File: src/rtl/uart_pkg.sv
// ---------------------------------------------------------------------------
// uart_pkg
// Shared definitions for the UART receive path (and the future transmitter):
// parity mode encodings, the receiver FSM state type and the smallest baud
// divisor the bit timing can tolerate.
// ---------------------------------------------------------------------------
package uart_pkg;

  // Parity mode encodings for the PARITY parameter
  localparam int PAR_NONE = 0;
  localparam int PAR_ODD  = 1;
  localparam int PAR_EVEN = 2;

  // Below this the half-bit start delay gets too short to land mid-bit
  localparam int MIN_DIVISOR = 8;

  typedef enum logic [2:0] {
    S_IDLE,
    S_START,
    S_DATA,
    S_PARITY,
    S_STOP
  } rx_state_e;

endpackage

File: src/rtl/sync_fifo.sv
// ---------------------------------------------------------------------------
// sync_fifo
// Single-clock first-word-fall-through FIFO, shared by the UART receiver and
// transmitter.
//
// Ports:
//   clk, reset  - clock and synchronous active-high reset (empties the FIFO)
//   push, din   - write request and data; accepted when not full, or when
//                 full but a pop happens in the same cycle
//   pop         - read request; ignored when empty
//   dout        - head entry, forced to 0 while empty
//   full, empty - occupancy status
//   count       - number of stored entries
// ---------------------------------------------------------------------------
module sync_fifo #(
  parameter int WIDTH = 8,
  parameter int DEPTH = 16
) (
  input  logic                     clk,
  input  logic                     reset,
  input  logic                     push,
  input  logic                     pop,
  input  logic [WIDTH-1:0]         din,
  output logic [WIDTH-1:0]         dout,
  output logic                     full,
  output logic                     empty,
  output logic [$clog2(DEPTH):0]   count
);

  localparam int AW = $clog2(DEPTH);

  logic [WIDTH-1:0] mem [DEPTH];
  logic [AW:0]      wptr;
  logic [AW:0]      rptr;
  logic             do_push;
  logic             do_pop;

  // Pointers carry one extra bit so full and empty are distinguishable
  assign count   = wptr - rptr;
  assign empty   = (wptr == rptr);
  assign full    = (count == (AW+1)'(DEPTH));
  assign do_pop  = pop && !empty;
  // A pop frees the head slot this cycle, so a full FIFO can still accept
  assign do_push = push && (!full || do_pop);
  assign dout    = empty ? '0 : mem[rptr[AW-1:0]];

  // Pointer registers; reset discards all contents
  always_ff @(posedge clk) begin
    if (reset) begin
      wptr <= '0;
      rptr <= '0;
    end else begin
      if (do_push) wptr <= wptr + (AW+1)'(1);
      if (do_pop)  rptr <= rptr + (AW+1)'(1);
    end
  end

  // Storage array; no reset needed since empty masks stale contents
  always_ff @(posedge clk) begin
    if (do_push) mem[wptr[AW-1:0]] <= din;
  end

endmodule

File: src/rtl/uart_rx_fifo.sv
// ---------------------------------------------------------------------------
// uart_rx_fifo
// Parametrised UART receiver with a receive FIFO and sticky error flags.
//
// Ports:
//   clk, reset  - system clock, synchronous active-high reset
//   rxd         - asynchronous serial input, idles high
//   divisor     - clocks per bit, latched at each start-bit detection
//   rd          - pop strobe for the FIFO head
//   dout, dv    - FIFO head (first-word-fall-through) and not-empty
//   count       - FIFO occupancy
//   parity_err  - sticky parity mismatch on a stored byte
//   frame_err   - sticky, some stop bit sampled low (byte discarded)
//   overrun     - sticky, a good byte was dropped on a full FIFO
//   clr_err     - clears the sticky flags (a same-cycle set wins)
// ---------------------------------------------------------------------------
module uart_rx_fifo
  import uart_pkg::*;
#(
  parameter int DATA_BITS = 8,
  parameter int PARITY    = 0,
  parameter int STOP_BITS = 1,
  parameter int DIV_W     = 16,
  parameter int DEPTH     = 16
) (
  input  logic                   clk,
  input  logic                   reset,
  input  logic                   rxd,
  input  logic [DIV_W-1:0]       divisor,
  input  logic                   rd,
  output logic [DATA_BITS-1:0]   dout,
  output logic                   dv,
  output logic [$clog2(DEPTH):0] count,
  output logic                   parity_err,
  output logic                   frame_err,
  output logic                   overrun,
  input  logic                   clr_err
);

  logic                 sync1;
  logic                 rxs;
  logic                 rxs_d;
  logic                 fall;
  rx_state_e            state;
  rx_state_e            next_state;
  logic [DIV_W-1:0]     cnt;
  logic [DIV_W-1:0]     div_q;
  logic                 tick;
  logic [DATA_BITS-1:0] shreg;
  logic [3:0]           bit_idx;
  logic [1:0]           stop_idx;
  logic                 last_data;
  logic                 last_stop;
  logic                 par_pend;
  logic                 stop_bad;
  logic                 start_det;
  logic                 frame_done;
  logic                 frame_ok;
  logic                 frame_bad;
  logic                 push;
  logic                 par_set;
  logic                 ovr_set;
  logic                 fifo_full;
  logic                 fifo_empty;

  // Two-flop synchronizer plus one delayed copy for falling-edge detection;
  // all reset high so a reset never looks like a start edge
  always_ff @(posedge clk) begin
    if (reset) begin
      sync1 <= 1'b1;
      rxs   <= 1'b1;
      rxs_d <= 1'b1;
    end else begin
      sync1 <= rxd;
      rxs   <= sync1;
      rxs_d <= rxs;
    end
  end

  assign fall      = rxs_d && !rxs;
  // Counter expiry marks a sample point
  assign tick      = (cnt == DIV_W'(1));
  assign last_data = (bit_idx == 4'(DATA_BITS - 1));
  assign last_stop = (stop_idx == 2'(STOP_BITS - 1));

  // FSM state register
  always_ff @(posedge clk) begin
    if (reset) state <= S_IDLE;
    else       state <= next_state;
  end

  // FSM next-state logic; STOP leaves on its final sample (mid bit) so a
  // back-to-back start edge is still caught in IDLE
  always_comb begin
    next_state = state;
    case (state)
      S_IDLE:   if (fall) next_state = S_START;
      S_START:  if (tick) next_state = rxs ? S_IDLE : S_DATA;
      S_DATA:   if (tick && last_data)
                  next_state = (PARITY == PAR_NONE) ? S_STOP : S_PARITY;
      S_PARITY: if (tick) next_state = S_STOP;
      S_STOP:   if (tick && last_stop) next_state = S_IDLE;
      default:  next_state = S_IDLE;
    endcase
  end

  // FSM outputs: start detection, end-of-frame outcome and FIFO/flag strobes
  always_comb begin
    start_det  = 1'b0;
    frame_done = 1'b0;
    case (state)
      S_IDLE:  start_det  = fall;
      S_STOP:  frame_done = tick && last_stop;
      default: ;
    endcase
    frame_ok  = frame_done && !stop_bad && rxs;
    frame_bad = frame_done && (stop_bad || !rxs);
    push      = frame_ok && (!fifo_full || rd);
    ovr_set   = frame_ok && fifo_full && !rd;
    par_set   = push && par_pend;
  end

  // Bit timing and frame datapath: counter, shift register, parity and stop
  // checks. The first expiry lands mid start bit, later ones one bit apart.
  always_ff @(posedge clk) begin
    if (reset) begin
      cnt      <= '0;
      div_q    <= '0;
      shreg    <= '0;
      bit_idx  <= '0;
      stop_idx <= '0;
      par_pend <= 1'b0;
      stop_bad <= 1'b0;
    end else if (start_det) begin
      cnt      <= divisor >> 1;
      div_q    <= divisor;
      bit_idx  <= '0;
      stop_idx <= '0;
      par_pend <= 1'b0;
      stop_bad <= 1'b0;
    end else if (state != S_IDLE) begin
      cnt <= tick ? div_q : cnt - DIV_W'(1);
      if (tick) begin
        case (state)
          S_DATA: begin
            shreg   <= {rxs, shreg[DATA_BITS-1:1]};
            bit_idx <= bit_idx + 4'd1;
          end
          S_PARITY: par_pend <= (((^shreg) ^ rxs) != (PARITY == PAR_ODD));
          S_STOP: begin
            stop_idx <= stop_idx + 2'd1;
            if (!rxs) stop_bad <= 1'b1;
          end
          default: ;
        endcase
      end
    end
  end

  // Sticky error flags; a set in the same cycle as clr_err keeps the flag high
  always_ff @(posedge clk) begin
    if (reset) begin
      parity_err <= 1'b0;
      frame_err  <= 1'b0;
      overrun    <= 1'b0;
    end else begin
      parity_err <= par_set   || (parity_err && !clr_err);
      frame_err  <= frame_bad || (frame_err  && !clr_err);
      overrun    <= ovr_set   || (overrun    && !clr_err);
    end
  end

  sync_fifo #(
    .WIDTH (DATA_BITS),
    .DEPTH (DEPTH)
  ) u_fifo (
    .clk   (clk),
    .reset (reset),
    .push  (push),
    .pop   (rd),
    .din   (shreg),
    .dout  (dout),
    .full  (fifo_full),
    .empty (fifo_empty),
    .count (count)
  );

  assign dv = !fifo_empty;

endmodule
File: config.mk
export PLATFORM = ihp-sg13g2
export DESIGN_NAME = uart_rx_fifo
export DESIGN_NICKNAME = d
export VERILOG_FILES = /design/src/rtl/uart_pkg.sv /design/src/rtl/sync_fifo.sv /design/src/rtl/uart_rx_fifo.sv
export SDC_FILE = /design/constraint.sdc
export NUM_CORES = 1
export LEC_CHECK = 0
export BUFFER_PORTS_ARGS = -buffer_cell sg13g2_buf_4
export CORE_AREA = 30 30 230 233
export CTS_CLUSTER_DIAMETER = 200
export DETAILED_ROUTE_END_ITERATION = 8
export DIE_AREA = 0 0 260 263
export GPL_TIMING_DRIVEN = 0
export PLACE_DENSITY = 0.63
export SLEW_MARGIN = 20
export SYNTH_ARGS = -nofsm -noshare
export SYNTH_HDL_FRONTEND = slang
export SYNTH_SLANG_ARGS = --single-unit
File: constraint.sdc
create_clock -name clk -period 1.7 [get_ports clk]
set_input_delay 0.17 -clock clk [delete_from_list [all_inputs] [get_ports clk]]
set_output_delay 0.17 -clock clk [all_outputs]
set_load 0.05 [all_outputs]
==> results of run 1 <==
metal layers:
metal | part of all wire (%) | GRT usage (%)
Metal4 | 1.6 | 0
Metal5 | 0 | 0
Metal2 | 51 | 15.6
Metal3 | 47 | 11.6
cell type report:
class,count,area [sq um]
buffer,70,862
clock buffer,49,1500
clock inverter,7,38.1
fill,2059,17100
inverter,14,76.2
multi-input combinational,515,7270
sequential,199,9770
tie,199,1440
timing repair buffer,133,1920
where the power goes:
part	internal (mW)	switching (mW)
combinational	0.174	0.251
sequential	6.40	0.0272
clock	2.81	1.45
total	9.38	1.73
per-stage QoR:
step                      instance area (sq um)  hold slack (ps)  TNS [ps]  util, %
after floorplan                           19200              266         0        -
after global placement                    19800              274    -25030     49.4
after detailed placement                  20100              277    -34080     50.3
after CTS                                 22600             7.90     -9440     56.6
after global routing                      22900             15.7    -16420     57.2
final                                     22900             37.1     -2220     57.2
sequential cells by signal, summed over array words and instances (netlist names), named ones only:
name	flops
bit_idx	4
cnt	16
div_q	16
frame_err	1
overrun	1
par_pend	1
parity_err	1
rxs	1
rxs_d	1
shreg	8
state	3
stop_bad	1
stop_idx	2
sync1	1
u_fifo.mem	128
u_fifo.rptr	5
u_fifo.wptr	5
placed cells by master (no fill, tap or decap), types with 2 or more instances in the layout:
cell,count
dfrbpq_2,12
dfrbpq_1,187
buf_2,12
nor3_1,10
buf_8,74
and2_1,15
and4_1,2
nor2_2,8
o21ai_1,27
nand2b_1,10
nand2_2,8
a21o_1,8
buf_4,32
and2_2,2
a21oi_2,2
nor3_2,5
a22oi_1,5
xor2_1,8
nor2b_2,2
and3_1,2
mux4_1,40
nand4_1,6
nor2b_1,14
inv_1,21
buf_16,22
a21oi_1,54
buf_1,95
nand2_1,68
or2_1,5
dlygate4sd3_1,17
nor4_2,4
nor2_1,30
xnor2_1,25
nand3_1,14
tiehi,199
a221oi_1,5
mux2_1,131
cell usage after synthesis (16+ instances only):
cell	number	area, sq um
dfrbpq_1	199	9750
mux2_1	131	2380
nand2_1	72	523
a21oi_1	56	508
buf_1	56	406
mux4_1	40	1520
nor2_1	34	247
o21ai_1	27	245
xnor2_1	25	363
and2_1	17	154
nor2b_1	16	145
cells by family after synthesis:
family | after synthesis | share of synthesized area [%]
DFF | 199 | 54.7
and+or+nand+nor | 210 | 10.2
other | 1 | 0.0407
buffers and inverters | 94 | 4.94
xor gates and xnor gates | 33 | 2.69
muxes | 171 | 21.9
AOI/OAI and AO/OA | 101 | 5.51
final timing paths:
| check | slack (ps) | cells after the start | end | from |
|---|---|---|---|---|
| hold / removal | 40 | 3 | flip-flop | rd |
| setup / recovery | -70 | 10 | u_fifo.mem[2][3] | cnt[3] |
| setup reg to reg | -70 | 10 | u_fifo.mem[2][3] | cnt[3] |
| hold reg to reg | 290 | 1 | rxs | sync1 |
worst max-delay path, cell delays in order (launching register included):
cell	delay (ps)
dfrbpq_2	190
nor4_2	190
and4_1	210
nand4_1	200
buf_4	140
buf_1	70
or4_1	220
buf_8	100
nor2_2	60
buf_8	110
mux2_1	170
repair_timing:
item / in CTS / in global routing
pin swaps: 16 / 25
setup buffers: 22 / 9
gates resized for setup: 87 / 42
hold endpoints to repair: 17 / 0
setup endpoints to repair: 158 / 169
hold buffers: 17 / 0
==> impl_metrics.py, run 1 <==
metrics = {
    "critical_path": {
        "critical_path.endpoint_type": "flip-flop",
        "arrival_ps": 2020,
        "crit_fanout": 8,
        "startpoint_type": "flip-flop",
        "cp.required_ps": 1940,
        "crit_type": "reg2reg",
    },
    "clocking": {
        "path_clk_slew_ps": 30,
        "clk_path_buf_depth": 3,
        "clk_latency_ps": 380,
        "cts_tree": "done",
        "clockRootBuffer": "buf_8",
        "clock-sinks": 199,
        "cts-htree-levels": 5,
        "numCtsBuffers": 49,
    },
    "route": {
        "via_per_inst": 5.64,
        "vias": 6690,
        "drt_pass1_iterations": 4,
        "drt_wl_total_mm": 34.4,
        "wl_metal4_um": 538,
        "route.metal3.wl_mm": 16.3,
        "initialDrtViolationCount": 198,
        "metal2_length_mm": 17.6,
        "wl_per_cell_um": 29.0,
        "drcViolationCount": 0,
        "ant_nets": 0,
    },
    "placement": {
        "numPortBuffers": 36,
        "place_congestion": 0.479,
        "pre_cts_slack_ps": -451,
        "hpwl_mm": 25.9,
        "placed_cells": 1092,
    },
    "grt": {
        "grt_pass1_vias": 7303,
        "grt_max_degree": 17,
        "grt_pass1_wl_mm": 52.3,
        "antenna_found_initial": 0,
        "overflow": 0,
        "grtUsageTotal_pct": 6.70,
    },
    "sta": {
        "period_share_pct": 104,
        "slew-limit-headroom_pct": 83.2,
        "skew_ps": 12.5,
        "drv_slew": 0,
        "drv_fanout": 1,
        "setup_violations": 48,
        "fmax_ghz": 0.564,
        "finalWorstSetupSlack_ps": -73.7,
        "min_period_ps": 1770,
        "worst_slew_pin_slew_ps": 422,
        "hold_viol_final": 0,
        "rsz0062_at_grt": "yes",
    },
    "pwr": {
        "vdd_drop_max_uv": 9030,
        "leakagePower_nw": 1230,
        "finalPower_mw": 11.1,
        "power_density_nw_per_um2": 485,
    },
    "synthesis": {
        "netlist_area_sq_um": 17800,
        "synth-seq-area-share_pct": 54.7,
        "ys_warn_count": 1,
        "syn_area_per_cell_sq_um": 22.0,
        "ys_ff_latch": 199,
        "yosysUniqueCellTypes": 34,
        "synth_top_flop_cell": "dfrbpq_1",
        "syn_inst": 809,
    },
    "die": {
        "rows": 53,
        "num_tap_cells": 0,
        "die_y_um": 263,
        "coreArea_sq_um": 40000,
        "initial_core_util_pct": 44.5,
        "num_io_pins": 38,
        "die_area_sq_um": 68400,
        "fp.dieW_um": 260,
    },
    "hold_path": {
        "hp-class": "in2reg",
    },
    "finish": {
        "fin_cells": 1186,
        "layout.nets": 1202,
        "antenna_cells": 0,
        "areaGrowthSynthToFinish_pct": 28.5,
        "drive_gt1_share_pct": 15.6,
    },
    "status": {
        "outcome": "finished, violations left",
        "violations": "max-fanout violations, negative setup slack",
    },
    "run": {
        "max_cap_violations": 0,
    },
}
(Power assumes the default switching activity.)
==> run 2: changes to the inputs <==
--- a/config.mk
+++ b/config.mk
@@ -5,13 +5,14 @@
 export SDC_FILE = /design/constraint.sdc
 export NUM_CORES = 1
 export LEC_CHECK = 0
+export ABC_AREA = 0
 export BUFFER_PORTS_ARGS = -buffer_cell sg13g2_buf_4
-export CORE_AREA = 30 30 230 233
+export CORE_AREA = 30 30 270 333
 export CTS_CLUSTER_DIAMETER = 200
 export DETAILED_ROUTE_END_ITERATION = 8
-export DIE_AREA = 0 0 260 263
+export DIE_AREA = 0 0 300 363
 export GPL_TIMING_DRIVEN = 0
-export PLACE_DENSITY = 0.63
+export PLACE_DENSITY = 0.39
 export SLEW_MARGIN = 20
 export SYNTH_ARGS = -nofsm -noshare
 export SYNTH_HDL_FRONTEND = slang
==> run 2 against run 1 <==
  * The flow finishes with violations (max-fanout violations)
  * Clock power grew 39%
  * Final cell count shrank 0.59%
  * Flip-flop and latch count is the same
  * Non-clock buffer count shrank 7
  * Combinational power shrank 3%
  * Die area grew 59%
  * Largest power group unchanged
==> impl_metrics.py, run 2 (synthesis gave the netlist of run 1 again) <==
metrics = {
    "finish": {
        "fin_util_pct": 32.2,
        "layout.nets": 1195,
        "largest_reg_flops": 128,
        "fin_cells": 1179,
        "final_common_cell": "tiehi",
        "areaGrowthSynthToFinish_pct": 30.9,
        "drive_gt1_share_pct": 15.9,
        "final_cell_mix": "tiehi (199), dfrbpq_1 (190), mux2_1 (131)",
        "n_fill_cell": 4635,
        "antenna_cells": 0,
    },
    "sta": {
        "rsz0062_at_grt": "yes",
        "setup_tns_ps": 0,
        "hold_viol_final": 0,
        "min_period_ps": 1650,
        "drv_fanout": 1,
        "period_share_pct": 97.2,
        "slew-limit-headroom_pct": 79.7,
        "fmax_ghz": 0.605,
        "worst_slew_pin_slew_ps": 509,
        "skew_ps": 7.31,
        "drv_slew": 0,
        "setup_violations": 0,
    },
    "route": {
        "initialDrtViolationCount": 237,
        "drt_wl_total_mm": 40.7,
        "vias": 6636,
        "wl_per_cell_um": 34.6,
        "drt_pass1_iterations": 4,
        "via_per_inst": 5.63,
        "drcViolationCount": 0,
        "ant_nets": 0,
    },
    "clocking": {
        "clk_path_buf_depth": 3,
        "cts-htree-levels": 5,
        "clk_latency_ps": 290,
        "path_clk_slew_ps": 20,
        "numCtsBuffers": 49,
        "clockRootBuffer": "buf_16",
        "cts_tree": "done",
        "clock-sinks": 199,
    },
    "critical_path": {
        "cp.required_ps": 1870,
        "critical_path.endpoint_type": "flip-flop",
        "crit_fanout": 8,
        "crit_buf_inv": 3,
        "critical-path-top-delay-family": "simple AND/OR/NAND/NOR gates",
        "startpoint_type": "flip-flop",
        "crit_type": "reg2reg",
        "slowest_stage": "dfrbpq_1",
        "crit_chain": "nor3_2 -> and2_1 -> nand4_1 -> buf_4 -> or4_1 -> buf_8 -> nor2_2 -> buf_8 -> mux2_1",
        "arrival_ps": 1820,
        "cp_common_cell": "buf_8",
        "slowest_delay_ps": 220,
    },
    "placement": {
        "numPortBuffers": 36,
        "placed_cells": 1092,
        "place_congestion": 0.485,
        "hpwl_mm": 30.5,
    },
    "pwr": {
        "seqPwrFrac_pct": 50.4,
        "p_int_mw": 10.8,
        "vdd_drop_max_uv": 7210,
        "switching_power_mw": 2.01,
        "power_density_nw_per_um2": 548,
        "p_comb_share_pct": 3.2,
        "leakagePower_nw": 3230,
        "finalPower_mw": 12.8,
        "clockPowerShare_pct": 46.4,
        "sw_frac_of_total_pct": 15.7,
    },
    "die": {
        "fp.dieW_um": 300,
        "num_io_pins": 38,
        "rows": 80,
        "die_y_um": 363,
        "initial_core_util_pct": 24.6,
        "coreArea_sq_um": 72400,
        "die_area_sq_um": 109000,
        "num_tap_cells": 0,
    },
    "status": {
        "violations": "max-fanout violations",
        "outcome": "finished, violations left",
    },
    "grt": {
        "overflow": 0,
        "antenna_found_initial": 0,
        "grt_pass1_wl_mm": 59.1,
        "grt_pass1_vias": 7248,
        "grtUsageTotal_pct": 5.00,
        "grt_max_degree": 17,
    },
    "hold_path": {
        "hp-class": "in2reg",
    },
    "run": {
        "max_cap_violations": 0,
    },
}
[run 2: cell types whose count changed in the layout (fill, tap and decap cells not counted), sizes merged]
cell,before,now
dlygate4sd3,17,0
buf,235,245
[run 2: worst paths after layout]
path | startpoint | endpoint | slack, ps | cells after the start
worst max-delay path | cnt[9] | u_fifo.mem[14][5] | 50 | 9
worst min-delay path | divisor[2] | div_q[2] | 50 | 3
worst max register to register | cnt[9] | u_fifo.mem[14][5] | 50 | 9
worst min register to register | sync1 | rxs | 280 | 1
[run 2: power by group through the flow]
stage | clock network [mW] | registers (mW) | logic, mW
detailed placement | 0 | 6.48 | 0.392
global route | 6.22 | 6.44 | 0.470
global placement | 0 | 6.48 | 0.383
CTS | 6.04 | 6.43 | 0.403
floorplan | 0 | 6.47 | 0.273
finish | 5.92 | 6.44 | 0.414
[run 2: through the flow]
step           worst slack, ps  area (sq um)  hold slack (ps)
6_report                  48.1         23300             51.5
5_1_grt                  -98.2         23300             11.2
4_1_cts                  -15.2         22900             14.7
3_5_place_dp              -550         20100              271
3_3_place_gp              -341         19800              272
2_1_floorplan              114         19200              266
[run 2: what timing repair did]
| item | CTS | global route |
|---|---|---|
| endpoints found under the setup margin | 174 | 166 |
| setup buffers | 18 | 23 |
| pin swaps | 11 | 24 |
| gates resized for setup | 76 | 46 |
| hold buffers | 0 | 0 |
| endpoints found under the hold margin | 0 | 0 |
[run 2: metal layers]
layer | share of wire, % | routed length (um) | global-route usage (%) | up-vias
Metal1 | - | - | - | 3579
Metal2 | 56 | 22800 | 12.4 | 3031
Metal3 | 44 | 17800 | 8.01 | 26
Metal4 | 0.34 | 138 | 0 | 0
Metal5 | 0 | 0 | 0 | -
[run 2: final cells by class]
class,count,area [sq um],area share [%]
repair buffers,125,1610,6.93
clock buffers,49,2220,9.53
flip-flops and latches,199,9770,41.9
multi-input cells,515,7270,31.2
tie cells,199,1440,6.19
plain buffers,71,887,3.81
inverters,14,76.2,0.327
clock inverters,7,38.1,0.163
[run 2: tightest hold or removal path: cells and delay by family]
kind	cells	cell delay, ps
buffers and inverters	1	60
AO/OA/AOI/OAI	1	50
AND/OR/NAND/NOR	1	30
==> run 3: changes to the inputs <==
--- a/config.mk
+++ b/config.mk
@@ -7,12 +7,14 @@
 export LEC_CHECK = 0
 export ABC_AREA = 0
 export BUFFER_PORTS_ARGS = -buffer_cell sg13g2_buf_4
+export CELL_PAD_IN_SITES_DETAIL_PLACEMENT = 0
+export CELL_PAD_IN_SITES_GLOBAL_PLACEMENT = 2
 export CORE_AREA = 30 30 270 333
 export CTS_CLUSTER_DIAMETER = 200
 export DETAILED_ROUTE_END_ITERATION = 8
 export DIE_AREA = 0 0 300 363
 export GPL_TIMING_DRIVEN = 0
-export PLACE_DENSITY = 0.39
+export PLACE_DENSITY = 0.49
 export SLEW_MARGIN = 20
 export SYNTH_ARGS = -nofsm -noshare
 export SYNTH_HDL_FRONTEND = slang
==> run 3 against run 2 <==
  * The run still ends with max-fanout violations unresolved
  * Sequential share of layout area increased by 0.22 points
  * Global-route usage increased by 0.12 points
  * Hold slack improved by 1.7 ps
  * Via count decreased by 1.6%
  * Final cell count decreased by 0.76%
  * Flip-flop and latch count unchanged
  * Critical path depth unchanged
  * First-iteration DRC count decreased by 22%
  * Final area decreased by 0.57%
  * Clock power about the same
  * Die area unchanged
  * Critical path type unchanged
  * Largest cell class unchanged
==> impl_metrics.py, run 3 (synthesis gave the netlist of run 1 again) <==
metrics = {
    "finish": {
        "fin_util_pct": 32.0,
        "final_common_cell": "tiehi",
        "drive_gt1_share_pct": 15.6,
        "fin_cells": 1170,
        "layout.nets": 1186,
        "final_cell_mix": "tiehi (199), dfrbpq_1 (192), mux2_1 (131)",
        "largest_reg_flops": 128,
        "areaGrowthSynthToFinish_pct": 30.2,
        "antenna_cells": 0,
        "n_fill_cell": 4726,
    },
    "route": {
        "routed.top_layer": "Metal4",
        "drt_wl_total_mm": 41.8,
        "ant_nets": 0,
        "wl_metal4_um": 544,
        "initialDrtViolationCount": 185,
        "drcViolationCount": 0,
        "route.metal3.wl_mm": 17.3,
        "vias": 6532,
        "metal2_length_mm": 24.0,
        "drt_pass1_iterations": 4,
        "via_per_inst": 5.58,
        "wl_per_cell_um": 35.8,
    },
    "die": {
        "num_tap_cells": 0,
        "num_io_pins": 38,
        "die_area_sq_um": 109000,
        "coreArea_sq_um": 72400,
        "die_y_um": 363,
        "initial_core_util_pct": 24.6,
        "rows": 80,
        "fp.dieW_um": 300,
    },
    "sta": {
        "setup_tns_ps": 0,
        "skew_ps": 6.31,
        "drv_fanout": 1,
        "period_share_pct": 97.8,
        "drv_slew": 0,
        "worst_slew_pin_slew_ps": 506,
        "rsz0062_at_grt": "yes",
        "fmax_ghz": 0.602,
        "hold_viol_final": 0,
        "slew-limit-headroom_pct": 79.8,
        "setup_violations": 0,
        "finalWorstSetupSlack_ps": 37.8,
        "min_period_ps": 1660,
    },
    "clocking": {
        "cts-htree-levels": 5,
        "clk_path_buf_depth": 3,
        "clock-sinks": 199,
        "path_clk_slew_ps": 20,
        "clockRootBuffer": "buf_16",
        "ctsHoldBuffers": 0,
        "clk_latency_ps": 300,
        "cts_tree": "done",
        "numCtsBuffers": 49,
    },
    "placement": {
        "place_congestion": 0.480,
        "placed_cells": 1092,
        "numPortBuffers": 36,
        "pre_cts_slack_ps": -578,
        "hpwl_mm": 32.8,
    },
    "pwr": {
        "finalPower_mw": 12.8,
        "switching_power_mw": 2.03,
        "p_int_mw": 10.8,
        "clockPowerShare_pct": 46.3,
        "vdd_drop_max_uv": 13800,
        "sw_frac_of_total_pct": 15.8,
        "power_density_nw_per_um2": 552,
        "leakagePower_nw": 3210,
        "seqPwrFrac_pct": 50.3,
        "p_comb_share_pct": 3.4,
    },
    "hold_path": {
        "hold_start": "divisor[4]",
        "hp-class": "in2reg",
        "worstHoldPathCells": 3,
        "holdPathEnd": "div_q[4]",
    },
    "status": {
        "violations": "max-fanout violations",
        "outcome": "finished, violations left",
    },
    "critical_path": {
        "r2r_cells": 9,
        "rrSetupSlack_ps": 40,
        "cp.required_ps": 1880,
        "arrival_ps": 1840,
        "r2r_start": "cnt[4]",
        "critical_path.endpoint_type": "flip-flop",
        "crit_fanout": 8,
        "crit_type": "reg2reg",
        "r2r_end": "u_fifo.mem[14][2]",
        "startpoint_type": "flip-flop",
    },
    "grt": {
        "grt_pass1_vias": 7206,
        "overflow": 0,
        "grtUsageTotal_pct": 5.12,
        "grt_pass1_wl_mm": 59.8,
        "antenna_found_initial": 0,
        "grt_max_degree": 17,
    },
    "run": {
        "max_cap_violations": 0,
    },
}
run 3: cell types whose count changed in the layout (fill, tap and decap cells not counted), moves of 3 or more:
cell,change
buf_8,-12
buf_1,-8
buf_4,+9
and2_1,+3
and2_2,-3
run 3: final cells by class:
cell class | instances | area [sq um] | share of cell area (%)
Buffer | 71 | 889 | 3.83
Sequential cell | 199 | 9760 | 42.1
Clock inverter | 7 | 38.1 | 0.164
Tie cell | 199 | 1440 | 6.23
Inverter | 14 | 76.2 | 0.329
Timing Repair Buffer | 116 | 1490 | 6.44
Multi-Input combinational cell | 515 | 7260 | 31.3
Clock buffer | 49 | 2220 | 9.59
run 3: power by group through the flow:
stage	clock network, mW	registers [mW]	logic, mW
finish	5.92	6.44	0.439
global route	6.23	6.44	0.498
CTS	6.04	6.44	0.421
detailed placement	0	6.48	0.411
global placement	0	6.48	0.399
floorplan	0	6.47	0.273
run 3: worst max-delay path, stage by stage (launching register included):
cell and delay [ps]:
dfrbpq_2 190, nor4_2 220, and4_2 260, nand4_1 110, buf_4 120, or4_1 180, buf_8 100, nor2_2 70
buf_8 120, mux2_1 160
run 3: worst max path at each step:
| stage | slack [ps] | from | cells after the start | endpoint |
|---|---|---|---|---|
| after floorplan | 110 | cnt[11] | 11 | u_fifo.mem[13][1] |
| after global placement | -340 | flip-flop | 6 | dout[7] |
| after detailed placement | -580 | cnt[11] | 10 | u_fifo.mem[15][4] |
| after CTS | -20 | cnt[5] | 10 | u_fifo.mem[2][4] |
| after global routing | -70 | cnt[4] | 9 | u_fifo.mem[2][4] |
| final | 40 | cnt[4] | 9 | u_fifo.mem[14][2] |
run 3: repair_timing:
| item | CTS | global route |
|---|---|---|
| endpoints found under the hold margin | 0 | 0 |
| gates resized for setup | 80 | 34 |
| endpoints found under the setup margin | 188 | 162 |
| pin swaps | 14 | 16 |
| setup buffers | 16 | 17 |
run 3: per-stage QoR:
step                      area, sq um  hold slack [ps]
after detailed placement        20100              271
after global placement          19800              271
after floorplan                 19200              266
final                           23200             53.1
after CTS                       22900             14.0
after global routing            23200             17.4
run 3: routing by layer:
layer | vias to the layer above | GRT usage (%)
Metal5 | - | 0
Metal4 | 0 | 0
Metal2 | 2936 | 13.2
Metal1 | 3564 | -
Metal3 | 32 | 7.81
